File: config.mk
export PLATFORM = asap7
export DESIGN_NAME = instr_fetch
export DESIGN_NICKNAME = d
export VERILOG_FILES = /design/src/rtl/instr_fetch.sv
export SDC_FILE = /design/constraint.sdc
export NUM_CORES = 1
export LEC_CHECK = 0
export BUFFER_PORTS_ARGS = -buffer_cell BUFx2_ASAP7_75t_R
export CELL_PAD_IN_SITES_DETAIL_PLACEMENT = 1
export CELL_PAD_IN_SITES_GLOBAL_PLACEMENT = 1
export CORE_UTILIZATION = 42
export CORNER = BC
export CTS_CLUSTER_SIZE = 12
export DETAILED_ROUTE_END_ITERATION = 6
export GPL_TIMING_DRIVEN = 0
export HOLD_SLACK_MARGIN = 6.0
export PLACE_DENSITY_LB_ADDON = 0.1
export SLEW_MARGIN = 30
export SYNTH_ARGS = -nofsm -noshare
export SYNTH_HDL_FRONTEND = slang
export SYNTH_SLANG_ARGS = --single-unit
File: constraint.sdc
# times in ps, capacitances in fF
create_clock -name clk -period 340 [get_ports clk]
set_input_delay 68 -clock clk [delete_from_list [all_inputs] [get_ports clk]]
set_output_delay 68 -clock clk [all_outputs]
set_load 0.5 [all_outputs]
File: src/rtl/instr_fetch.sv
// ---------------------------------------------------------------------------
// instr_fetch -- instruction fetch unit with a two-entry instruction buffer.
//
// Issues word-address fetches to instruction memory (at most one live request),
// buffers the returned words and presents the oldest one to decode. Returned
// words are predecoded so that an unconditional branch retargets the fetch PC
// and a HALT word stops further fetching. A downstream redirect flushes the
// buffer, restarts fetch at the new PC and discards responses still in flight.
//
// Ports
//   clk             clock, all state on the rising edge
//   reset_n         asynchronous active-low reset
//   imem_req        fetch request strobe (one cycle per request)
//   imem_addr       word address of the request (0 when no request)
//   imem_valid      response strobe from instruction memory
//   imem_data       response instruction word
//   Instruction     buffer head word
//   instr_pc        word address of Instruction
//   instr_valid     Instruction / instr_pc are valid
//   instr_ready     decode accepts the head this cycle
//   redirect_valid  flush and refetch from redirect_pc
//   redirect_pc     redirect target word address
//   halted          fetch stopped after the HALT word was accepted
// ---------------------------------------------------------------------------
module instr_fetch #(
  parameter logic [15:0] RESET_PC  = 16'h0000,
  parameter int          BUF_DEPTH = 2
) (
  input  logic        clk,
  input  logic        reset_n,
  output logic        imem_req,
  output logic [15:0] imem_addr,
  input  logic        imem_valid,
  input  logic [31:0] imem_data,
  output logic [31:0] Instruction,
  output logic [15:0] instr_pc,
  output logic        instr_valid,
  input  logic        instr_ready,
  input  logic        redirect_valid,
  input  logic [15:0] redirect_pc,
  output logic        halted
);

  localparam logic [1:0] DEPTH = 2'(BUF_DEPTH);

  typedef enum logic [1:0] {
    S_RUN  = 2'd0,
    S_WAIT = 2'd1,
    S_HALT = 2'd2
  } state_e;

  state_e      state_q, state_d, st_eff;
  logic [15:0] pc_q, pc_d, pc_eff;
  logic [15:0] req_pc_q, req_pc_d;
  logic [1:0]  cnt_q, cnt_d;
  logic [1:0]  disc_q, disc_d;
  logic [31:0] data0_q, data0_d, data1_q, data1_d;
  logic [15:0] pc0_q, pc0_d, pc1_q, pc1_d;
  logic        halted_q, halted_d;

  logic        is_b, is_halt;
  logic        resp_ok, resp_drop, push, pop, issue;
  logic [1:0]  occ, wr_idx;
  logic [2:0]  live;

  always_comb begin
    state_d  = state_q;
    pc_d     = pc_q;
    req_pc_d = req_pc_q;
    cnt_d    = cnt_q;
    disc_d   = disc_q;
    data0_d  = data0_q;
    data1_d  = data1_q;
    pc0_d    = pc0_q;
    pc1_d    = pc1_q;
    halted_d = halted_q;
    st_eff   = state_q;
    pc_eff   = pc_q;
    live     = 3'd0;

    is_b    = (imem_data[31:25] == 7'b1100000);
    is_halt = (imem_data[31:30] == 2'b11) && imem_data[28] && !imem_data[27];

    // disc_q counts responses still in flight that belong to a flushed stream;
    // memory answers in order, so the next disc_q responses are the stale ones.
    resp_drop = imem_valid && (disc_q != 2'd0);
    resp_ok   = imem_valid && (disc_q == 2'd0) && (state_q == S_WAIT) && !redirect_valid;

    pop  = (cnt_q != 2'd0) && instr_ready && !redirect_valid;
    push = resp_ok && ((cnt_q != DEPTH) || pop);

    // A returning response frees the request slot in the same cycle, so the
    // issue decision works from the post-response state and PC.
    if (resp_ok) begin
      st_eff = is_halt ? S_HALT : S_RUN;
      if (is_b) begin
        pc_eff = req_pc_q + imem_data[15:0];
      end
    end

    occ   = cnt_q + {1'b0, push} - {1'b0, pop};
    issue = !redirect_valid && (st_eff == S_RUN) && (occ < DEPTH);

    state_d  = issue ? S_WAIT : st_eff;
    pc_d     = issue ? (pc_eff + 16'd1) : pc_eff;
    req_pc_d = issue ? pc_eff : req_pc_q;
    cnt_d    = occ;
    disc_d   = disc_q - {1'b0, resp_drop};

    // HALT is always the last word fetched, so popping the final entry while
    // in HALT is the acceptance of the HALT word itself.
    if ((state_q == S_HALT) && pop && (cnt_q == 2'd1)) begin
      halted_d = 1'b1;
    end

    // Head is always entry 0; a pop shifts entry 1 down, a push fills the
    // first free slot after that shift.
    if (pop) begin
      data0_d = data1_q;
      pc0_d   = pc1_q;
    end
    wr_idx = cnt_q - {1'b0, pop};
    if (push) begin
      if (wr_idx == 2'd0) begin
        data0_d = imem_data;
        pc0_d   = req_pc_q;
      end else begin
        data1_d = imem_data;
        pc1_d   = req_pc_q;
      end
    end

    if (redirect_valid) begin
      // Everything still in flight becomes stale; a response arriving in the
      // redirect cycle itself is one of them and is consumed here.
      live = 3'(disc_q) + ((state_q == S_WAIT) ? 3'd1 : 3'd0);
      if (imem_valid && (live != 3'd0)) begin
        live = live - 3'd1;
      end
      disc_d   = (live > 3'd3) ? 2'd3 : live[1:0];
      cnt_d    = 2'd0;
      state_d  = S_RUN;
      pc_d     = redirect_pc;
      halted_d = 1'b0;
    end
  end

  always_ff @(posedge clk or negedge reset_n) begin
    if (!reset_n) begin
      state_q  <= S_RUN;
      pc_q     <= RESET_PC;
      req_pc_q <= 16'h0000;
      cnt_q    <= 2'd0;
      disc_q   <= 2'd0;
      data0_q  <= 32'h0000_0000;
      data1_q  <= 32'h0000_0000;
      pc0_q    <= 16'h0000;
      pc1_q    <= 16'h0000;
      halted_q <= 1'b0;
    end else begin
      state_q  <= state_d;
      pc_q     <= pc_d;
      req_pc_q <= req_pc_d;
      cnt_q    <= cnt_d;
      disc_q   <= disc_d;
      data0_q  <= data0_d;
      data1_q  <= data1_d;
      pc0_q    <= pc0_d;
      pc1_q    <= pc1_d;
      halted_q <= halted_d;
    end
  end

  // The request is combinational, so it is gated by reset_n to stay low while
  // reset is held even though the state register already reads RUN.
  assign imem_req    = issue && reset_n;
  assign imem_addr   = (issue && reset_n) ? pc_eff : 16'h0000;
  assign Instruction = data0_q;
  assign instr_pc    = pc0_q;
  assign instr_valid = (cnt_q != 2'd0);
  assign halted      = halted_q;

endmodule

==> results of run 1 <==
## timing repair
action / CTS / global route
gates cloned: 0 / 0
endpoints found under the setup margin: 25 / 25
setup buffers: 47 / 10
pin swaps: 32 / 19
endpoints found under the hold margin: 0 / 0
gates resized for setup: 41 / 9
## worst min-delay path by stage
stage	from	endpoint	slack, ps	cells after the start
detailed placement	data1_q[22]	data1_q[22]	48	2
CTS	redirect_pc[2]	pc_q[2]	13	2
global route	redirect_pc[2]	pc_q[2]	12	2
floorplan	data1_q[0]	data1_q[0]	46	2
global placement	data1_q[22]	data1_q[22]	47	2
finish	redirect_pc[2]	pc_q[2]	15	2
## stage by stage
stage	cell area, sq um	power (W)	util	setup TNS, ps
6_report	148	0.00216	0.526	-575
5_1_grt	148	0.00223	0.526	-841
4_1_cts	147	0.00216	0.525	-658
3_5_place_dp	138	0.00152	0.490	-1078
3_3_place_gp	137	0.00151	0.487	-2435
2_1_floorplan	125	0.00132	-	-65.9
## cell usage in the layout (no fill, tap or decap), drive strengths merged, types with 11 or more instances in the layout
| cell type | synthesis | final |
|---|---|---|
| TIEHI | 1 | 135 |
| AND2 | 79 | 79 |
| NOR2 | 16 | 16 |
| BUF | 54 | 242 |
| OA21 | 34 | 34 |
| OR3 | 31 | 31 |
| AO21 | 175 | 175 |
| NAND2 | 19 | 19 |
| OR2 | 11 | 11 |
| INV | 132 | 143 |
| OA211 | 55 | 55 |
| XNOR2 | 27 | 27 |
| AND3 | 23 | 23 |
| DFFASRHQN | 135 | 135 |
## worst max-delay path, cell delays in order (launching register included)
cell,delay [ps]
DFFASRHQNx1,46
INVx2,10
AND2x4,15
FAx1,16
INVx1,12
MAJx2,19
MAJx2,22
AOI211x1,17
OR4x1,37
NOR2x1,14
AND3x1,24
NOR3x1,15
AND2x2,17
BUFx3,12
## state kept, by name, summed over array words and instances (netlist names), 16 cells and up
register / count
pc1_q: 16
data1_q: 32
Instruction: 32
req_pc_q: 16
instr_pc: 16
pc_q: 16
## metal layers
| metal | vias to the layer above | GRT usage | share of wire |
|---|---|---|---|
| M6 | 0 | 0 | 0 |
| M3 | 482 | 0.218 | 0.50 |
| M4 | 79 | 0.0239 | 0.076 |
| M5 | 2 | 0.0300 | 0.028 |
| M1 | 3490 | - | - |
| M7 | - | 0 | 0 |
| M2 | 5313 | 0.249 | 0.40 |
## cells by family (layout without fill, tap and decap cells)
kind of cell	count (synthesis)	in the layout	share of synthesized area
other	1	135	0.000368
adders and majority gates	8	8	0.00944
xor gates and xnor gates	32	32	0.0433
buffers and inverters	186	385	0.0823
AOI/OAI and AO/OA	314	314	0.278
DFF	135	135	0.431
and+or+nand+nor	203	203	0.156
## power breakdown
group	internal, W	leakage [nW]	switching (W)	total, W
Clock	0.000326	4.21	0.000263	0.000589
Combinational	0.000512	59.7	0.000382	0.000894
Sequential	0.000633	14.8	0.0000437	0.000676
Total	0.00147	78.8	0.000689	0.00216
## layout make-up
cell class,instances,share of cell area
buffer,51,0.0265
tap,124,0.0245
clock buffer,20,0.0256
multi-input combinational,557,0.395
clock inverter,11,0.00612
timing repair buffer,171,0.0955
sequential,135,0.346
inverter,132,0.0404
tie,135,0.0400
==> metrics.txt, run 1 <==
status finished, violations left; violated checks negative setup slack; number of placed instances, taps included 1255; cell leakage power 78.8 nW; core area 281 sq um; RR Endpoint pc_q[15]; number of nets with antenna violations after routing 0; FMAX 2440 MHz; Async SR Flop Fraction 1.00; GRT Residual Overflow 0; post-route insts no fill 1336; setup slack at placement -60.1 ps; clock sink total 135; Fin Hold WS 15.3 ps; largest vdd supply drop 4.47 mV; worst reg-to-reg path cell count 14; all-layer global routing usage 0.107; floorplan row count 62; number of I/O pins 120; total via count after detailed routing 9366; CP Capture Point imem_addr[14]; Die Height 18.8 microns; routed length on M3 1550 microns; Max H-tree Level 4; number of endpoints failing setup at the final stage 23; Worst Path Class, Setup flop to output pin; area share of the leading cell type in the synthesized netlist 0.431; fill cell instance count of the final layout 2057; detailed-route wire length 3120 microns; worst-path maximum fanout 4; full die area 354 sq um; startpoint kind of the worst setup timing path flop; share of layout cells above drive strength 1 0.422; via count of the first global-routing pass 8748; Syn Std Cell Area 119 sq um; global placement routability congestion 0.555; global-route wire length before repair 4750 microns; final HPWL from detailed placement 2290 microns; M2 wire length 1250 microns; Clk Latency, worst-skew pair 64 ps; area growth from synthesis to layout 24.3%; Max-Cap Viols 0; endpoint class of the critical path output pin; CP startpoint req_pc_q[0]; Synth Register Bits 135; unrepaired setup endpoints after global routing true; sequential fraction of the synthesis area 0.431; top cell types by occurrence after synthesis AO21x1 (175), DFFASRHQNx1 (135), INVx1 (132), AND2x2 (79), OA211x2 (55); wire per inst 2.33 microns; final setup skew 4.23 ps; pin count of the biggest net entering global routing 52; clock period minus final worst setup slack 410 ps; total power per unit cell area 14600 mW/mm^2; synthesized area per cell 0.135 sq um; distinct cell type count of the synthesized netlist 36; multi-input gate area in the final layout 58.4 sq um; main area contributors after synthesis DFFASRHQNx1 (43%), AO21x1 (13%), AND2x2 (5.8%), OA211x2 (5.4%), INVx1 (4.9%); data required time of the critical path 272 ps; post-cts hold buffer count 0; final number of hold-violating endpoints 0; largest area contributor in the netlist DFFASRHQNx1; Tightest Hold Check Type primary input to flop; count of TritonRoute iterations in the first routing pass 3; Root Buffer BUFx4; Vias/cell 7.01; Crit path arrival time 342 ps; Synth Warn # 1; number of pins exceeding their max-slew limit in the final report 0; final worst-path cycle share 1.21; Port Buffer Count 116; clock transition at the register clock pins on the worst setup and hold paths after CTS 13 ps; most instantiated flip-flop cell in the synthesis netlist DFFASRHQNx1; CTS tree done; cts bufs inserted 17; Worst R2R Setup Slack -20 ps; r2r startpoint req_pc_q[0]; M4 layer wire length in the routed design 238 microns; Initial DRC Count 188; antenna cell count 0; Final nets 1254; post-synthesis instance total 879; effective utilization at floorplan 0.423; worst setup margin -70.3 ps; clock tree buffer depth 2; total area of sequential cells 51.2 sq um; # DRC 0; die width 18.8 microns; pin slew with the least headroom to its limit 96.5 ps; headroom to the max-slew limit 0.698; most repeated cell in the gate-level netlist after synthesis AO21x1
Power figures use the tool's default switching activity.
==> run 2, diff against run 1 <==
Settings changed: CORE_MARGIN set to 1.2.
==> metrics.txt, run 2 (synthesized netlist as in run 1, its figures left out) <==
status finished, violations left; violated checks negative setup slack; count of TritonRoute iterations in the first routing pass 4 (+1); Final nets 1253 (-0.080%); clock period minus final worst setup slack 415 ps (+4.67 ps); fraction of power consumed by combinational cells 0.405 (-0.009); Die Height 19.2 microns (+2.1%); Tightest Hold Check Type primary input to asynchronous set/reset pin; fill cell instance count of the final layout 2009 (-2.3%); core area 276 sq um (-1.9%); startpoint kind of the worst setup timing path flop; Max-Cap Viols 0 (unchanged); global placement routability congestion 0.557 (+0.31%); final setup skew 8.10 ps (+3.87 ps); net switching power 0.000709 W (+2.9%); Crit path arrival time 347 ps (+5 ps); Clk Latency, worst-skew pair 68 ps (+3 ps); proportion of power drawn by the clock network 0.291 (+0.018); number of I/O pins 120 (unchanged); final std cell area, no fill 149 sq um (+1.1%); FMAX 2410 MHz (-1.1%); post-cts hold buffer count 0 (unchanged); unrepaired setup endpoints after global routing true; clock tree buffer depth 2 (unchanged); antenna cell count 0 (unchanged); headroom to the max-slew limit 0.611 (-0.0873); full die area 370 sq um (+4.3%); Vias/cell 7.04 (+0.42%); final worst-path cycle share 1.22 (+0.0137); floorplan row count 61 (-1.6%); leading cell types in the layout, fill and taps excluded AO21x1 (169), BUFx2 (147), DFFASRHQNx1 (135), TIEHIx1 (135), INVx1 (120); GRT Residual Overflow 0 (unchanged); endpoint class of the critical path output pin; data required time of the critical path 272 ps (about the same); area growth from synthesis to layout 25.8%; Port Buffer Count 116 (unchanged); final number of hold-violating endpoints 0 (unchanged); cell leakage power 80.2 nW (+1.8%); CTS tree done; number of pins exceeding their max-slew limit in the final report 0 (unchanged); Worst R2R Setup Slack -22 ps (-2 ps); Max H-tree Level 4 (unchanged); chain of cells forming the critical path INVx2, AND2x4, FAx1, INVx1, MAJx2, MAJx2, AOI211x1, OR4x1, NOR2x1, AND3x2, NOR3x1, AND2x2, BUFx3; total power per unit cell area 14900 mW/mm^2 (+1.8%); global-route wire length before repair 4790 microns (+0.67%); worst-path maximum fanout 4 (unchanged); # DRC 0 (unchanged); clock sink total 135 (unchanged); final HPWL from detailed placement 2280 microns (-0.14%); sequential power share 0.304 (-0.009); most common library cell in the layout ignoring fill and taps AO21x1; cts bufs inserted 17 (unchanged); switching share of power 0.319 (about the same); number of nets with antenna violations after routing 0 (unchanged); share of layout cells above drive strength 1 0.427 (+0.00495); worst setup margin -75.0 ps (-4.67 ps); all-layer global routing usage 0.103 (-0.00366); pin count of the biggest net entering global routing 53 (+1.9%); largest vdd supply drop 4.04 mV (-9.7%); crit path max-delay cell type DFFASRHQNx1; total via count after detailed routing 9391 (+0.27%); number of endpoints failing setup at the final stage 25 (+8.7%); setup slack at placement -59.3 ps (+0.762 ps); Root Buffer BUFx4; clock transition at the register clock pins on the worst setup and hold paths after CTS 16 ps (+3 ps); cell occurring most often along the worst timing path MAJx2; detailed-route wire length 3130 microns (+0.32%); effective utilization at floorplan 0.431 (+0.00832); wire per inst 2.34 microns (+0.47%); Initial DRC Count 237 (+26%); cell internal pwr 0.00152 W (+3.0%); pin slew with the least headroom to its limit 124 ps (+27.9 ps); area post-placement 138 sq um (about the same); Slowest Stage Delay on Critical Path 48 ps (+2 ps); die width 19.2 microns (+2.1%); via count of the first global-routing pass 8767 (+0.22%); Worst Path Class, Setup flop to output pin
## run 2: cell count changes in the layout (fill, tap and decap cells not counted), sizes merged
cell     previous run  this run
INV               143       139
CKINVDC             0         3
BUF               242       243
## run 2: area by class of cell
cell class | count | area [sq um] | share of cell area
Buffer | 49 | 3.63 | 0.0243
Clock buffer | 22 | 4.21 | 0.0282
Clock inverter | 10 | 1.63 | 0.0109
Inverter | 132 | 5.98 | 0.0400
Multi-Input combinational cell | 557 | 59.1 | 0.395
Sequential cell | 135 | 51.2 | 0.342
Tap cell | 122 | 3.56 | 0.0238
Tie cell | 135 | 5.90 | 0.0395
Timing Repair Buffer | 172 | 14.3 | 0.0959
## run 2: final timing paths
kind                            endpoint           start  cells past startpoint
hold / removal                    halted         reset_n                      1
setup reg to reg                pc_q[15]     req_pc_q[0]                     14
max in group asynchronous      pc1_q[12]         reset_n                      3
hold reg to reg              data1_q[22]     data1_q[22]                      2
setup / recovery           imem_addr[14]     req_pc_q[0]                     13
min in group clk                 pc_q[2]  redirect_pc[2]                      2
## run 2: layer usage
layer  up-vias  wire length (microns)  global-route usage
M7           -                      0                   0
M6           0                      0                   0
M5           0                     74              0.0208
M4          77                    262              0.0253
M3         505                   1510               0.205
M2        5320                   1280               0.253
M1        3489                      -                   -
## run 2: timing repair
action | CTS | global route
endpoints found under the setup margin | 25 | 25
setup buffers | 41 | 17
pin swaps | 35 | 24
resized for setup | 56 | 12
gates cloned | 0 | 0
## run 2: stage by stage
| step | hold slack, ps | cells | utilization | total power (W) | TNS, ps |
|---|---|---|---|---|---|
| after floorplan | 46.4 | 1013 | - | 0.00132 | -65.9 |
| after global placement | 47.5 | 1251 | 0.497 | 0.00151 | -2103 |
| after detailed placement | 47.7 | 1253 | 0.499 | 0.00152 | -1078 |
| after CTS | 14.9 | 1326 | 0.539 | 0.00222 | -637 |
| after global routing | 9.90 | 1334 | 0.542 | 0.00230 | -816 |
| final | 7.29 | 1334 | 0.542 | 0.00222 | -664 |
## run 2: worst max-delay path, delay by kind of cell (launching register included)
kind	cells	cell delay, ps
simple gates	6	124
fa+ha+maj	3	54
flops	1	48
buf+inv	3	35
compound gates	1	17
## run 2: power groups by stage
stage / sequential (W) / clock (W) / combinational [W]
5_1_grt: 0.000681 / 0.000671 / 0.000947
4_1_cts: 0.000676 / 0.000649 / 0.000892
3_3_place_gp: 0.000686 / 0 / 0.000829
2_1_floorplan: 0.000682 / 0 / 0.000636
6_report: 0.000676 / 0.000647 / 0.000902
3_5_place_dp: 0.000686 / 0 / 0.000838
==> run 3, diff against run 2 <==
Settings changed: ABC_AREA set to 1, CORE_UTILIZATION 42 to 43, CTS_CLUSTER_SIZE 12 to unset.
==> metrics.txt, run 3 <==
via count of the first global-routing pass 9303 (+6.1%); global-route wire length before repair 4930 microns (+3.0%); post-route insts no fill 1469 (+10%); startpoint kind of the worst setup timing path flop; antenna cell count 0 (unchanged); crit path max-delay cell type DFFASRHQNx1; count of TritonRoute iterations in the first routing pass 5 (+1); Syn Std Cell Area 127 sq um (+7.1%); leading cell types in the layout, fill and taps excluded INVx1 (173), BUFx2 (142), DFFASRHQNx1 (135), TIEHIx1 (135), NOR2x1 (111); post-synthesis instance total 979 (+11%); largest vdd supply drop 4.35 mV (+7.9%); final setup skew 4.51 ps (-3.59 ps); detailed-route wire length 3180 microns (+1.6%); Synth Warn # 1 (unchanged); global placement routability congestion 0.542 (-2.7%); Root Buffer BUFx4; RR Endpoint pc_q[12]; largest area contributor in the netlist DFFASRHQNx1; post-cts hold buffer count 0 (unchanged); Port Buffer Count 112 (-3.4%); Worst R2R Setup Slack 14 ps (+37 ps); Vias/cell 6.66 (-5.4%); number of pins exceeding their max-slew limit in the final report 0 (unchanged); M2 wire length 1300 microns (+1.8%); Slowest Stage Delay on Critical Path 46 ps (-2 ps); unrepaired setup endpoints after global routing true; synthesized area per cell 0.130 sq um (-3.8%); number of I/O pins 120 (unchanged); top cell types by occurrence after synthesis INVx1 (190), DFFASRHQNx1 (135), NOR2x1 (115), AND3x1 (82), AO21x1 (80); share of layout cells above drive strength 1 0.296 (-0.131); Max-Cap Viols 0 (unchanged); worst-path maximum fanout 3 (-1); Worst Path Class, Setup flop to output pin; wire per inst 2.16 microns (-7.7%); CTS tree done; number of nets with antenna violations after routing 0 (unchanged); violated checks negative setup slack; final number of hold-violating endpoints 0 (unchanged); M4 layer wire length in the routed design 243 microns (-7.3%); data required time of the critical path 272 ps (about the same); full die area 385 sq um (+4.1%); endpoint class of the critical path output pin; final HPWL from detailed placement 2330 microns (+2.1%); final worst-path cycle share 1.09 (-0.131); FMAX 2700 MHz (+12%); all-layer global routing usage 0.101 (-0.00200); most repeated cell in the gate-level netlist after synthesis INVx1; area share of the leading cell type in the synthesized netlist 0.402 (-0.0287); clock period minus final worst setup slack 370 ps (-44.7 ps); pin slew with the least headroom to its limit 115 ps (-9.64 ps); Die Height 19.6 microns (+2.0%); clock sink total 135 (unchanged); Fin Hold WS 13.0 ps (+5.69 ps); Tightest Hold Check Type primary input to asynchronous set/reset pin; core area 291 sq um (+5.6%); Async SR Flop Fraction 1.00 (unchanged); clock tree buffer depth 2 (unchanged); worst setup margin -30.3 ps (+44.7 ps); chain of cells forming the critical path INVx2, NAND2x2, INVx2, FAx1, INVx1, BUFx3, OAI21x1, AOI21x1, NAND2x1, NOR2x1, OAI21x1, NAND2x1, AOI21x1, NOR2x1, BUFx3; total via count after detailed routing 9787 (+4.2%); TNS Setup -210 ps (+453 ps); effective utilization at floorplan 0.437 (+0.00624); Initial DRC Count 206 (-13%); Synth Register Bits 135 (unchanged); main area contributors after synthesis DFFASRHQNx1 (40%), NOR2x1 (7.9%), INVx1 (6.5%), AND3x1 (5.6%), AO21x1 (5.5%); most instantiated flip-flop cell in the synthesis netlist DFFASRHQNx1; headroom to the max-slew limit 0.641 (+0.0301); number of endpoints failing setup at the final stage 16 (-36%); r2r startpoint req_pc_q[0]; clock transition at the register clock pins on the worst setup and hold paths after CTS 12 ps (-4 ps); status finished, violations left; die width 19.6 microns (+2.0%); floorplan row count 63 (+3.3%); routed length on M3 1550 microns (+2.5%); total power per unit cell area 13600 mW/mm^2 (-8.6%); GRT Residual Overflow 0 (unchanged); cell leakage power 82.9 nW (+3.4%); Final Core Density 0.551 (+0.00865); area growth from synthesis to layout 25.9%; most common library cell in the layout ignoring fill and taps INVx1; Final nets 1385 (+11%); Crit path arrival time 302 ps (-45 ps); Clk Latency, worst-skew pair 64 ps (-4 ps); # DRC 0 (unchanged); sequential fraction of the synthesis area 0.402 (-0.0287); distinct cell type count of the synthesized netlist 34 (-5.6%); pin count of the biggest net entering global routing 53 (unchanged); cts bufs inserted 17 (unchanged); Max H-tree Level 4 (unchanged); number of placed instances, taps included 1353 (+8.0%); worst reg-to-reg path cell count 17 (+3)
==> run 3: changes by cell type in the layout (fill, tap and decap cells not counted), sizes merged, moves of 29 or more <==
cell   delta
OAI21    +41
OA21     -29
AOI21    +32
BUF      +37
AO221    +46
AND2     -53
INV      +61
AO21     -95
OA211    -55
NOR2    +105
OR3      -31
AND3     +59
NAND2    +52
==> run 3: cell type report <==
cell class,count,area [sq um]
Buffer,54,4.49
Clock buffer,27,5.10
Clock inverter,4,0.335
Fill cell,2201,131
Inverter,196,9.01
Multi-Input combinational cell,593,64.1
Sequential cell,135,51.2
Tap cell,126,3.67
Tie cell,135,5.90
Timing Repair Buffer,199,16.6
==> run 3: timing repair <==
action | CTS | global route
pin swaps | 41 | 20
setup endpoints to repair | 17 | 20
gates resized for setup | 53 | 8
setup buffers | 73 | 12
gates cloned | 0 | 0
==> run 3: where the power goes <==
group | internal [W] | total (W) | leakage [nW] | switching [W]
Combinational | 0.000393 | 0.000832 | 63.2 | 0.000440
Clock | 0.000420 | 0.000670 | 5.03 | 0.000250
Sequential | 0.000631 | 0.000678 | 14.6 | 0.0000476
==> run 3: per-layer routing <==
metal  up-vias  global-route usage  share of wire
M7           -                   0              0
M6           0                   0              0
M5           0              0.0234          0.027
M4          68              0.0218          0.076
M3         458               0.205           0.49
M2        5557               0.243           0.41
M1        3704                   -              -
==> run 3: cell families (layout without fill, tap and decap cells) <==
| kind of cell | Yosys count | after routing | share of synthesized area |
|---|---|---|---|
| compound gates | 232 | 232 | 0.206 |
| xor+xnor | 33 | 33 | 0.0418 |
| fa+ha+maj | 2 | 2 | 0.00263 |
| buf+inv | 250 | 480 | 0.101 |
| flops | 135 | 135 | 0.402 |
| other cells | 1 | 135 | 0.000343 |
| simple gates | 326 | 326 | 0.246 |
==> run 3: worst max-delay path: cells and delay by family (launching register included) <==
family                   cells  cell delay (ps)
AO/OA/AOI/OAI                4               47
adder cells (fa/ha/maj)      1               21
buffers and inverters        5               63
flip-flops                   1               46
AND/OR/NAND/NOR              5               59
==> run 3: worst max path at each step <==
stage | from | end | slack (ps) | cells past startpoint
after floorplan | imem_valid | imem_addr[11] | 13 | 12
after global placement | reset_n | imem_addr[13] | -143 | 6
after detailed placement | imem_valid | imem_addr[11] | -52 | 14
after CTS | req_pc_q[0] | imem_addr[12] | -35 | 15
after global routing | req_pc_q[0] | imem_addr[12] | -45 | 15
final | req_pc_q[0] | imem_addr[12] | -30 | 15
==> run 3: per-stage QoR <==
step           instance area [sq um]  setup WS, ps  power [W]
2_1_floorplan                    133          12.6    0.00123
3_5_place_dp                     146         -52.5    0.00142
6_report                         160         -30.3    0.00218
5_1_grt                          160         -45.0    0.00226
3_3_place_gp                     145          -143    0.00141
4_1_cts                          159         -35.2    0.00218
